[src/rtl/bus_pkg.sv]
// Shared types and constants for the serial-bus arbiter: FSM states, the
// "nobody" encodings for owner/slave IDs, and width helpers for the ID fields.
package bus_pkg;

  typedef enum logic [1:0] {
    IDLE    = 2'd0,
    GRANT   = 2'd1,
    RELEASE = 2'd2
  } arb_state_t;

  localparam int NO_OWNER = 0;
  localparam int NO_SLAVE = 0;

  // ID fields reserve code 0 for "none", so n agents need room for n+1 codes.
  function automatic int id_width(input int n);
    return $clog2(n + 1);
  endfunction

  function automatic int idx_width(input int n);
    return (n > 1) ? $clog2(n) : 1;
  endfunction

endpackage

[src/rtl/bus_arbiter_rr_pick.sv]
// Combinational round-robin picker: returns the first set bit of `eligible`
// found by scanning upward from index `ptr`, wrapping around.
module rr_pick
  import bus_pkg::*;
#(
  parameter int N = 2,
  parameter int W = idx_width(N)
) (
  input  logic [N-1:0] eligible,
  input  logic [W-1:0] ptr,
  output logic [W-1:0] winner,
  output logic         found
);

  logic [2*N-1:0] doubled;
  logic [N-1:0]   rotated;

  // Bit k of `rotated` is the request of master (ptr + k) mod N.
  assign doubled = {eligible, eligible} >> ptr;
  assign rotated = doubled[N-1:0];

  always_comb begin
    int sum;
    // NOTE: every output gets a default before the loop so no path leaves it unassigned (no latch).
    winner = '0;
    found  = 1'b0;
    sum    = 0;
    for (int k = 0; k < N; k++) begin
      if (!found && rotated[k]) begin
        sum = int'(ptr) + k;
        if (sum >= N) sum = sum - N;
        winner = W'(sum);
        found  = 1'b1;
      end
    end
  end

endmodule

[src/rtl/bus_arbiter.sv]
// Shared serial-bus arbiter: round-robin among masters with priority for
// masters whose read was split by a slow slave; revokes on release/split/timeout.
module bus_arbiter
  import bus_pkg::*;
#(
  parameter int MASTERS    = 2,
  parameter int SLAVES     = 3,
  parameter int S_ID_WIDTH = id_width(SLAVES),
  parameter int M_ID_WIDTH = id_width(MASTERS),
  parameter int SPLIT_WAIT = 8,
  parameter int TIMEOUT    = 1024
) (
  input  logic                             clk,
  input  logic                             rstN,
  input  logic [MASTERS-1:0]               req,
  input  logic [MASTERS*S_ID_WIDTH-1:0]    m_slave_id,
  input  logic [SLAVES-1:0]                s_ready,
  output logic [MASTERS-1:0]               grant,
  output logic [M_ID_WIDTH-1:0]            grant_id,
  output logic [S_ID_WIDTH-1:0]            sel_slave,
  output logic [MASTERS-1:0]               split,
  output logic                             busy
);

  localparam int OW = idx_width(MASTERS);
  localparam int TW = $clog2(TIMEOUT);
  localparam int RW = $clog2(SPLIT_WAIT) + 1;

  localparam logic [S_ID_WIDTH-1:0] MAX_SLAVE   = S_ID_WIDTH'(SLAVES);
  localparam logic [S_ID_WIDTH-1:0] SLAVE_NONE  = S_ID_WIDTH'(NO_SLAVE);
  localparam logic [M_ID_WIDTH-1:0] OWNER_NONE  = M_ID_WIDTH'(NO_OWNER);
  localparam logic [OW-1:0]         LAST_IDX    = OW'(MASTERS - 1);
  localparam logic [TW-1:0]         TENURE_LAST = TW'(TIMEOUT - 1);
  localparam logic [RW-1:0]         LOW_LAST    = RW'(SPLIT_WAIT - 1);
  localparam logic [MASTERS-1:0]    ONE_HOT0    = MASTERS'(1);

  arb_state_t            state;
  logic [OW-1:0]         owner;
  logic [OW-1:0]         rr_ptr;
  logic [MASTERS-1:0]    split_pending;
  logic [S_ID_WIDTH-1:0] split_tgt [MASTERS];
  logic [TW-1:0]         tenure_cnt;
  logic [RW-1:0]         low_cnt;

  logic [(1<<S_ID_WIDTH)-1:0] ready_ext;
  logic [MASTERS-1:0]         eligible;
  logic [S_ID_WIDTH-1:0]      req_tgt [MASTERS];
  logic [OW-1:0]              sp_win, rr_win, win;
  logic                       sp_found, rr_found;
  logic [S_ID_WIDTH-1:0]      win_tgt;
  logic [M_ID_WIDTH-1:0]      win_id;
  logic                       ready_low, rel_drop, rel_split, rel_timeout, exit_grant;

  // Slave readiness indexed directly by slave ID; code 0 and unused codes read as not ready.
  always_comb begin
    ready_ext             = '0;
    ready_ext[SLAVES:1]   = s_ready;
  end

  for (genvar i = 0; i < MASTERS; i++) begin : g_elig
    logic [S_ID_WIDTH-1:0] id;
    assign id         = m_slave_id[i*S_ID_WIDTH +: S_ID_WIDTH];
    assign req_tgt[i] = split_pending[i] ? split_tgt[i] : id;
    assign eligible[i] = req[i] &&
                         (split_pending[i] ? ready_ext[split_tgt[i]]
                                           : (id != SLAVE_NONE && id <= MAX_SLAVE));
  end

  rr_pick #(.N(MASTERS), .W(OW)) u_pick_split (
    .eligible (eligible & split_pending),
    .ptr      (OW'(0)),
    .winner   (sp_win),
    .found    (sp_found)
  );

  rr_pick #(.N(MASTERS), .W(OW)) u_pick_rr (
    .eligible (eligible),
    .ptr      (rr_ptr),
    .winner   (rr_win),
    .found    (rr_found)
  );

  assign win     = sp_found ? sp_win : rr_win;
  assign win_tgt = req_tgt[win];
  assign win_id  = M_ID_WIDTH'(win) + M_ID_WIDTH'(1);

  // Tenure exit conditions, mutually exclusive in priority order.
  assign ready_low   = !ready_ext[sel_slave];
  assign rel_drop    = !req[owner];
  assign rel_split   = !rel_drop && ready_low && (low_cnt == LOW_LAST);
  assign rel_timeout = !rel_drop && !rel_split && (tenure_cnt == TENURE_LAST);
  assign exit_grant  = rel_drop || rel_split || rel_timeout;

  // NOTE: state registers use non-blocking assignments so every flop samples pre-edge values.
  always_ff @(posedge clk or negedge rstN) begin
    if (!rstN) begin
      state         <= IDLE;
      owner         <= '0;
      rr_ptr        <= '0;
      split_pending <= '0;
      tenure_cnt    <= '0;
      low_cnt       <= '0;
      grant         <= '0;
      grant_id      <= OWNER_NONE;
      sel_slave     <= SLAVE_NONE;
      split         <= '0;
      busy          <= 1'b0;
      // NOTE: the split-target array is tiny, so it is reset with the rest to keep X out of eligibility.
      for (int i = 0; i < MASTERS; i++) split_tgt[i] <= SLAVE_NONE;
    end else begin
      split <= '0;
      case (state)
        IDLE: begin
          if (rr_found) begin
            state      <= GRANT;
            owner      <= win;
            grant      <= ONE_HOT0 << win;
            grant_id   <= win_id;
            sel_slave  <= win_tgt;
            busy       <= 1'b1;
            tenure_cnt <= '0;
            low_cnt    <= '0;
          end
        end
        GRANT: begin
          if (exit_grant) begin
            state     <= RELEASE;
            grant     <= '0;
            grant_id  <= OWNER_NONE;
            sel_slave <= SLAVE_NONE;
          end else begin
            tenure_cnt <= tenure_cnt + TW'(1);
            low_cnt    <= ready_low ? low_cnt + RW'(1) : '0;
          end
          if (rel_drop) split_pending[owner] <= 1'b0;
          if (rel_split) begin
            split[owner]         <= 1'b1;
            split_pending[owner] <= 1'b1;
            split_tgt[owner]     <= sel_slave;
          end
        end
        RELEASE: begin
          state      <= IDLE;
          busy       <= 1'b0;
          rr_ptr     <= (owner == LAST_IDX) ? '0 : owner + OW'(1);
          tenure_cnt <= '0;
          low_cnt    <= '0;
        end
        default: state <= IDLE;
      endcase
    end
  end

endmodule

[config.mk]
export PLATFORM = ihp-sg13g2
export DESIGN_NAME = bus_arbiter
export DESIGN_NICKNAME = d
export VERILOG_FILES = /design/src/rtl/bus_pkg.sv /design/src/rtl/bus_arbiter_rr_pick.sv /design/src/rtl/bus_arbiter.sv
export SDC_FILE = /design/constraint.sdc
export NUM_CORES = 1
export LEC_CHECK = 0
export BUFFER_PORTS_ARGS = -buffer_cell sg13g2_buf_1
export CAP_MARGIN = 20
export CORE_AREA = 18 18 105 99
export DETAILED_ROUTE_END_ITERATION = 10
export DIE_AREA = 0 0 123 117
export GPL_ROUTABILITY_DRIVEN = 0
export PLACE_DENSITY = 0.69
export SETUP_SLACK_MARGIN = 0.05
export SLEW_MARGIN = 10
export SYNTH_ARGS = -nofsm -noshare
export SYNTH_HDL_FRONTEND = slang
export SYNTH_HIERARCHICAL = 1
export SYNTH_SLANG_ARGS = --single-unit
[constraint.sdc]
create_clock -name clk -period 4.6 [get_ports clk]
set_clock_uncertainty 0.15 [all_clocks]
set_input_delay 1.38 -clock clk [delete_from_list [all_inputs] [get_ports clk]]
set_output_delay 1.38 -clock clk [all_outputs]
set_load 0.01 [all_outputs]
==> metrics.md, run 1 <==
| Metric | Value |
|---|---|
| Outcome | completed |
| Final Max Slew Viols | 0 |
| Fin area | 3500 sq um |
| First-pass GRT wire length | 9158 um |
| Fin util | 0.5103 |
| Port bufs | 19 |
| GR Overflow Total | 0 |
| Number of global-route vias before repair | 1502 |
| Chip height | roughly 120 um |
| Critical Path RT | around 4600 ps |
| Synth top area cells | dfrbpq_1 (46%), mux2_1 (8.3%), o21ai_1 (6.7%) |
| Routed Wire Length | ~5500 um |
| Yosys warns | 5 |
| CP Max Fanout | 8 |
| Share of layout cells above drive strength 1 | 0.06410 |
| Final Cycle Share | 0.6016 |
| Synth cell count leaders | dfrbpq_1 (31), o21ai_1 (24), inv_1 (17), nand2_1 (17), mux2_1 (15) |
| Diodes inserted | 0 |
| Starting density of the core | 0.4772 |
| Post-CTS Setup Inserts | 0 |
| Total core area | ~6900 sq um |
| Reg2reg start | sel_slave[1] |
| Crit path time final | about 2800 ps |
| Worst vdd ir | 1.601 mV |
| Area delta synth->final | 6.929% |
| Setup_tns | 0 ps |
| Drt wl/cell | ~24 um |
| DRC | 0 |
| Hold_ws | ~150 ps |
| Tapcell Cnt | 0 |
| Cts repair resizes | 0 |
| Die X | ~120 um |
| CTS clock-pin slew for the worst setup and hold paths | 40 ps |
| Post-synthesis cell area | ~3300 sq um |
| R2R Setup Slk | between 2000 and 3000 ps |
| Largest net degree at the start of global routing | 9 |
| PD cells | 239.0 nW/um^2 |
| Initial antenna violation count | 0 |
| CP Launch Type | input pin |
| Count leader, synth | dfrbpq_1 |
| DRT iter0 DRCs | 70 |
| Worst-Skew Late Latency | 220 ps |
| P_leak | 222.4 nW |
| Gr usage total | 0.05658 |
| Syn Nets | 216 |
| Drt via density | 6.355 |
| Clock buffer depth | 2 |
| Die area | roughly 14000 sq um |
| Post-synthesis instance total | 205 |
| Max_slew headroom | 0.7993 |
| Nets | 246 |
| CTS root buffer | buf_4 |
| Yosys top cell by area | dfrbpq_1 |
| H-tree Lvls | 3 |
| Least-Margin Pin Slew | 503.3 ps |
| Pwr Total | about 840 uW |
| Synthesized flop and latch total | 31 |
| Yosys cell types | 28 |
| Final setup viols | 0 |
| Fill cells | 406 |
| Clock buffer count from CTS | 9 |
| TritonCTS clock tree | built |
| DRT Pass-1 Iters | 4 |
| Synth top area share | 0.4640 |
| # rows | 21 |
| Max Fclk | 361.4 MHz |
| Min-Delay Startpoint | rr_ptr |
| Ys flop type | dfrbpq_1 |
| # hold bufs at CTS | 0 |
| Area after DPL | 3364 sq um |
| Top Ports | 20 |
| Synth Area per Inst | 15.97 sq um |
| WS Path Type | in -> reg |
| DPL Wire Length | between 4000 and 5000 um |
| Endpoints failing hold | 0 |
| Register area share after synthesis | 0.4640 |
| Worst hold-check path type | reg -> reg |
| Crit. End Element | flip-flop |
| Max Cap Viol | 0 |
| Max-fanout violation count | 0 |
| Critical path data arrival time | roughly 2700 ps |
| Crit path from | s_ready[0] |
| Post-route ant nets | 0 |
| Num Clock Sinks | 31 |
| Total number of vias | between 1000 and 1500 |
| Unrepaired setup endpoints after global routing | no |
## layout make-up
cell class	instances	area (sq um)	share of cell area
clock buffer	9	130.6	0.03733
clock inverter	1	5.443	0.001555
inverter	17	92.53	0.02644
multi-input combinational	149	1557	0.4448
sequential	31	1519	0.4339
tie	1	7.258	0.002074
timing repair buffer	26	188.7	0.05391
## critical path, stage by stage
cell,delay (ps)
buf_1,70
mux2_1,140
a22oi_1,150
a221oi_1,480
buf_1,280
o21ai_1,90
a21o_1,120
## per-layer routing
metal | global-route usage | part of all wire | wire length, um
Metal2 | 0.1400 | 0.54 | 2978
Metal3 | 0.09245 | 0.45 | 2472
Metal4 | 0 | 0.014 | 78
Metal5 | 0 | 0 | 0
## sequential cells by signal, summed over array words and instances, names as in the netlist, 2 cells and up
name and flops:
split_tgt 4, state 2, grant 2, sel_slave 2, split_pending 2, low_cnt 4, tenure_cnt 10, split 2
## power by group
group | switching (mW) | total (mW) | internal (mW)
clock | 0.0611 | 0.133 | 0.0719
combinational | 0.131 | 0.222 | 0.0917
sequential | 0.0431 | 0.481 | 0.438
total | 0.235 | 0.836 | 0.601
## placed cells by master, fill, tap and decap left out, drive strengths merged
master | netlist | routed
or2 | 8 | 8
a22oi | 8 | 8
tielo | 1 | 1
nand4 | 5 | 5
dfrbpq | 31 | 31
a21oi | 7 | 7
inv | 17 | 18
a21o | 9 | 9
nor3 | 13 | 13
and3 | 2 | 2
nor2b | 4 | 4
nand3 | 9 | 9
or3 | 1 | 1
and2 | 5 | 5
nand2 | 17 | 17
o21ai | 24 | 24
buf | 7 | 35
and4 | 2 | 2
nand2b | 8 | 8
nor2 | 9 | 9
a221oi | 3 | 3
mux2 | 15 | 15
## stage by stage
| stage | setup WS, ps | cells |
|---|---|---|
| 3_3_place_gp | 1643 | 224 |
| 3_5_place_dp | 1623 | 224 |
| 6_report | 1833 | 234 |
| 2_1_floorplan | 1943 | 205 |
| 4_1_cts | 1862 | 234 |
| 5_1_grt | 1721 | 234 |
## path summary, 6_finish.rpt
kind	to	cells after the start
min in group asynchronous	state[0]	1
min	rr_ptr	2
min reg2reg	rr_ptr	2
max reg2reg	tenure_cnt[4]	6
max	tenure_cnt[4]	7
max in group asynchronous	split_pending[1]	3
## cell families after synthesis
group,count (synthesis),share of synthesized area
buffers and inverters,24,0.05821
DFF,31,0.4640
other,1,0.002217
and+or+nand+nor,83,0.2317
AOI/OAI and AO/OA,51,0.1607
muxes,15,0.08316
No activity file was read; power rests on OpenSTA's default activity.
==> inputs of run 2 (changes only) <==
--- a/config.mk
+++ b/config.mk
@@ -11,7 +11,7 @@
 export DETAILED_ROUTE_END_ITERATION = 10
 export DIE_AREA = 0 0 123 117
 export GPL_ROUTABILITY_DRIVEN = 0
-export PLACE_DENSITY = 0.69
+export PLACE_DENSITY = 0.72
 export SETUP_SLACK_MARGIN = 0.05
 export SLEW_MARGIN = 10
 export SYNTH_ARGS = -nofsm -noshare
==> constraint.sdc (replaced) <==
create_clock -name clk -period 2.35 [get_ports clk]
set_clock_uncertainty 0.15 [all_clocks]
set_input_delay 0.705 -clock clk [delete_from_list [all_inputs] [get_ports clk]]
set_output_delay 0.705 -clock clk [all_outputs]
set_load 0.01 [all_outputs]
==> run 2 against run 1 <==
Compared with the run above:
- critical path depth rose by 5
- worst hold slack got worse by 11 ps
- count of clock-buffer cells in the layout did not move
- clock power rose by 98%
==> metrics.md, run 2 (synthesis results as in run 1) <==
| Metric | Value |
|---|---|
| Outcome | completed |
| Fin util | 0.5175 |
| Critical path data arrival time | 1950 ps |
| Max_slew headroom | 0.8813 |
| Port bufs | 19 |
| Chip height | 117 um |
| DPL Wire Length | roughly 4300 um |
| Unrepaired setup endpoints after global routing | no |
| Clock buffer count from CTS | 9 |
| CP peak stage delay | 180 ps |
| Hold Path End | rr_ptr |
| CP Launch Type | input pin |
| Critical Path RT | 2290 ps |
| DRT Pass-1 Iters | 4 |
| Crit path from | s_ready[1] |
| Max Fclk | 498.2 MHz |
| CTS root buffer | buf_4 |
| Worst-Skew Late Latency | 220 ps |
| Final setup viols | 0 |
| Final Cycle Share | 0.8541 |
| Endpoints failing hold | 0 |
| Crit. End Element | flip-flop |
| Drt wl/cell | 23.10 um |
| Min-Delay Startpoint | rr_ptr |
| Worst slack, placed | between 100 and 150 ps |
| Initial antenna violation count | 0 |
| Total number of vias | roughly 1500 |
| WS Path Type | in -> reg |
| Max reg flops | 10 |
| Total core area | 6858 sq um |
| # rows | 21 |
| Largest net degree at the start of global routing | 9 |
| Routed Wire Length | 5543 um |
| Die area | 14390 sq um |
| DRC | 0 |
| Worst hold-check path type | reg -> reg |
| Setup ws final | ~340 ps |
| PD cells | 466.8 nW/um^2 |
| Cts repair resizes | 0 |
| Top Registers | tenure_cnt x10, low_cnt x4, split_tgt x4 |
| Tapcell Cnt | 0 |
| Delay-heaviest family, CP | simple AND/OR/NAND/NOR gates |
| Drt via density | roughly 6.2 |
| TritonCTS clock tree | built |
| # hold bufs at CTS | 0 |
| Commonest cells after routing, fill and taps aside | dfrbpq_1 (31), buf_1 (29), o21ai_1 (24) |
| Post-route ant nets | 0 |
| First-pass GRT wire length | 9086 um |
| Final Max Slew Viols | 0 |
| Share of layout cells above drive strength 1 | 0.07500 |
| Worst R2R End | sel_slave[0] |
| Hold depth | 2 |
| Setup_tns | 0 ps |
| R2R Setup Slk | slightly above 600 ps |
| Max Cap Viol | 0 |
| Die X | about 120 um |
| R2R cell count | 10 |
| Crit-path slowest cell | mux2_1 |
| Pwr Total | 1.657 mW |
| Starting density of the core | 0.4772 |
| Worst Path Buf+Inv | 1 |
| H-tree Lvls | 3 |
| Num Clock Sinks | 31 |
| Clock buffer depth | 2 |
| GR Overflow Total | 0 |
| Nets | 252 |
| Reg2reg start | split_tgt[3] |
| Max-fanout violation count | 0 |
| Crit path cell chain | buf_1, nor2b_1, a22oi_1, a21oi_1, and2_1, nand2b_1, and2_1, mux2_1, mux2_1, a22oi_1, or2_1, o21ai_1 |
| Diodes inserted | 0 |
| P_leak | around 220 nW |
| Area delta synth->final | 8.426% |
| Number of global-route vias before repair | 1542 |
| Worst vdd ir | slightly below 4 mV |
| Biggest register | tenure_cnt |
| CP Max Fanout | 5 |
| Top Ports | 20 |
| Post-CTS Setup Inserts | 0 |
| Most common cell after layout, fill and taps aside | dfrbpq_1 |
| CTS clock-pin slew for the worst setup and hold paths | 40 ps |
| Gr usage total | 0.05686 |
| Least-Margin Pin Slew | 297.6 ps |
| DRT iter0 DRCs | 53 |
| Crit path time final | between 2000 and 2500 ps |
[run 2: tightest hold or removal path, cell delays in order (launching register included)]
cell and delay, ps:
dfrbpq_1 180, nand2_1 40, o21ai_1 40
[run 2: how the worst max path moves through the flow]
| stage | slack (ps) | cells after the start | to |
|---|---|---|---|
| 2_1_floorplan | 370 | 10 | sel_slave[1] |
| 3_3_place_gp | 200 | 11 | sel_slave[1] |
| 3_5_place_dp | 130 | 12 | sel_slave[0] |
| 4_1_cts | 350 | 12 | sel_slave[0] |
| 5_1_grt | 250 | 12 | sel_slave[0] |
| 6_report | 340 | 12 | sel_slave[0] |
[run 2: per-layer routing]
| layer | part of all wire | routed length [um] | GRT usage |
|---|---|---|---|
| Metal2 | 0.52 | 2897 | 0.1384 |
| Metal3 | 0.46 | 2567 | 0.09464 |
| Metal4 | 0.014 | 78 | 0 |
| Metal5 | 0 | 0 | 0 |
[run 2: power by group]
group | switching, mW | internal, mW
clock | 0.122 | 0.141
combinational | 0.265 | 0.194
sequential | 0.0768 | 0.857
total | 0.464 | 1.19
[run 2: final cells by class]
class | count | area (sq um)
Timing Repair Buffer | 32 | 237.7
Clock inverter | 1 | 5.443
Inverter | 17 | 92.53
Clock buffer | 9 | 130.6
Multi-Input combinational cell | 149 | 1557
Fill cell | 398 | 3309
Sequential cell | 31 | 1519
Tie cell | 1 | 7.258
[run 2: per-stage QoR]
step	instances	hold WS, ps	cell area (sq um)
6_report	240	139.5	3549
3_3_place_gp	230	133.9	3413
4_1_cts	240	145.9	3549
5_1_grt	240	156.0	3549
3_5_place_dp	230	136.4	3413
2_1_floorplan	205	110.4	3273
==> inputs of run 3 (changes only) <==
--- a/config.mk
+++ b/config.mk
@@ -7,14 +7,13 @@
 export LEC_CHECK = 0
 export BUFFER_PORTS_ARGS = -buffer_cell sg13g2_buf_1
 export CAP_MARGIN = 20
-export CORE_AREA = 18 18 105 99
+export CORE_AREA = 18 18 102 97
 export DETAILED_ROUTE_END_ITERATION = 10
-export DIE_AREA = 0 0 123 117
+export DIE_AREA = 0 0 120 115
 export GPL_ROUTABILITY_DRIVEN = 0
 export PLACE_DENSITY = 0.72
 export SETUP_SLACK_MARGIN = 0.05
 export SLEW_MARGIN = 10
 export SYNTH_ARGS = -nofsm -noshare
 export SYNTH_HDL_FRONTEND = slang
-export SYNTH_HIERARCHICAL = 1
 export SYNTH_SLANG_ARGS = --single-unit
==> run 3 against run 2 <==
Compared with the run above:
- power decreased by 3.5%
- combinational power is 14% lower
- count of clock-buffer cells in the layout unchanged
- die area is 4.1% lower
- global-route usage rose by 0.19 points
- critical path type unchanged
- critical endpoint is now tenure_cnt[1]
- highest routed layer unchanged
==> metrics.md, run 3 <==
| Metric | Value |
|---|---|
| CTS clock-pin slew for the worst setup and hold paths | 40 ps |
| DRT iter0 DRCs | 112 |
| Count leader, synth | dfrbpq_1 |
| Max Fclk | 500.5 MHz |
| Synth top area share | 0.4962 |
| Initial antenna violation count | 0 |
| Drt via density | 6.291 |
| Setup_tns | 0 ps |
| Yosys warns | 1 |
| Synth cell count leaders | dfrbpq_1 (31), nor2_1 (24), inv_1 (19), o21ai_1 (17) |
| Top Registers | tenure_cnt x10, low_cnt x4, split_tgt x4 |
| Yosys top cell by area | dfrbpq_1 |
| Biggest register | tenure_cnt |
| Drt wl/cell | 22.70 um |
| PD cells | 477.8 nW/um^2 |
| Post-synthesis instance total | a little under 200 |
| Clock buffer depth | 2 |
| Cts repair resizes | 0 |
| CP Launch Type | input pin |
| Critical path data arrival time | 1940 ps |
| First-pass GRT wire length | 8654 um |
| Diodes inserted | 0 |
| TritonCTS clock tree | built |
| Critical Path Stages | 8 |
| Starting density of the core | 0.4848 |
| Ys flop type | dfrbpq_1 |
| Area after DPL | 3211 sq um |
| Total number of vias | 1428 |
| Synthesized flop and latch total | 31 |
| Final Cycle Share | 0.8502 |
| DPL Wire Length | 3870 um |
| WS Path Type | in -> reg |
| Port bufs | 19 |
| Max Cap Viol | 0 |
| Register area share after synthesis | 0.4962 |
| Syn Nets | 205 |
| Worst hold-check path type | reg -> reg |
| Num Clock Sinks | 31 |
| Nets | 239 |
| Final Max Slew Viols | 0 |
| Endpoints failing hold | 0 |
| R2R cell count | 7 |
| Largest net degree at the start of global routing | 9 |
| Metal4 WL | ~76 um |
| Post-route ant nets | 0 |
| Max reg flops | 10 |
| Hold depth | 2 |
| P_leak | 198.5 nW |
| Metal3 wire len | 2390 um |
| Final setup viols | 0 |
| Outcome | completed |
| Fin area | between 3000 and 4000 sq um |
| Cells after DPL | 217 |
| Gr usage total | 0.05876 |
| Fin util | 0.5302 |
| Synth top area cells | dfrbpq_1 (50%), nor2_1 (5.7%), mux2_1 (5.3%) |
| # rows | 20 |
| Routed Wire Length | just over 5000 um |
| CP peak stage delay | between 200 and 300 ps |
| Yosys cell types | 25 |
| Post-CTS Setup Inserts | 0 |
| Chip height | 115 um |
| # hold bufs at CTS | 0 |
| CP Max Fanout | 8 |
| DRT Pass-1 Iters | 4 |
| Top Ports | 20 |
| CTS root buffer | buf_4 |
| DRC | 0 |
| Clock buffer count from CTS | 9 |
| Crit path cell chain | buf_1, mux2_2, a22oi_1, a221oi_1, nand2_1, a22oi_1, buf_1, a21oi_1 |
| Die X | 120 um |
| Worst vdd ir | around 2.4 mV |
| Max-fanout violation count | 0 |
| Crit. End Element | flip-flop |
| Non-filler instance count after layout | 227 |
| Delay-heaviest family, CP | compound AO/OA/AOI/OAI gates |
| Die area | between 10000 and 15000 sq um |
| Critical Path RT | around 2300 ps |
| Post-synthesis cell area | about 3100 sq um |
| Crit path time final | roughly 2000 ps |
| Number of global-route vias before repair | 1461 |
| Commonest cells after routing, fill and taps aside | dfrbpq_1 (31), buf_1 (28), nor2_1 (24) |
| Wl on Metal2 | 2685 um |
| Worst slack, placed | 113.1 ps |
| Share of layout cells above drive strength 1 | 0.05286 |
| Setup ws final | about 350 ps |
| Tapcell Cnt | 0 |
| Hold_ws | between 100 and 150 ps |
| Most common cell after layout, fill and taps aside | dfrbpq_1 |
| Max_slew headroom | 0.8837 |
| Crit-path slowest cell | a221oi_1 |
| Worst Path Buf+Inv | 2 |
| Pwr Total | 1.599 mW |
| GR Overflow Total | 0 |
| Least-Margin Pin Slew | about 290 ps |
| Unrepaired setup endpoints after global routing | no |
| Synth Area per Inst | between 15 and 20 sq um |
| Area delta synth->final | 9.366% |
| Worst-Skew Late Latency | 220 ps |
| H-tree Lvls | 3 |
| Total core area | between 6000 and 7000 sq um |
-- run 3: cell types whose count changed after synthesis, moves of 4 or more --
cell     delta
nor2_1     +18
nor3_1      -5
mux2_1      -6
or2_1       -4
a21oi_1     +7
o21ai_1     -7
a21o_1      -7
-- run 3: worst paths after layout --
| kind | slack [ps] | from | endpoint |
|---|---|---|---|
| setup / recovery | 350 | s_ready[0] | tenure_cnt[1] |
| hold / removal | 120 | low_cnt[3] | low_cnt[3] |
| setup reg to reg | 640 | sel_slave[1] | tenure_cnt[1] |
| hold reg to reg | 120 | low_cnt[3] | low_cnt[3] |
| max in group asynchronous | 1020 | rstN | sel_slave[0] |
| min in group asynchronous | 750 | rstN | low_cnt[0] |
-- run 3: layout make-up --
| cell class | instances | area, sq um |
|---|---|---|
| Sequential cell | 31 | 1519 |
| Timing Repair Buffer | 28 | 203.2 |
| Multi-Input combinational cell | 139 | 1386 |
| Inverter | 19 | 103.4 |
| Clock inverter | 1 | 5.443 |
| Fill cell | 362 | 2967 |
| Clock buffer | 9 | 130.6 |
-- run 3: where the power goes --
| part | switching, mW | internal (mW) |
|---|---|---|
| Clock | 0.122 | 0.141 |
| Sequential | 0.0704 | 0.870 |
| Combinational | 0.237 | 0.159 |
| Total | 0.429 | 1.17 |
-- run 3: kinds of logic after synthesis --
logic type,Yosys count,share of synthesized area
AO/OA/AOI/OAI,48,0.1582
buffers and inverters,24,0.05098
multiplexers,12,0.07292
flip-flops,31,0.4962
AND/OR/NAND/NOR,79,0.2217
-- run 3: worst min-delay path: stages (launching register included) --
cell	delay, ps
dfrbpq_1	180
inv_1	30
a21oi_1	30
-- run 3: metal layers --
layer / global-route usage / up-vias / share of wire
Metal1: - / 771 / -
Metal2: 0.1494 / 640 / 0.52
Metal3: 0.09311 / 17 / 0.46
Metal4: 0 / 0 / 0.015
Metal5: 0 / - / 0
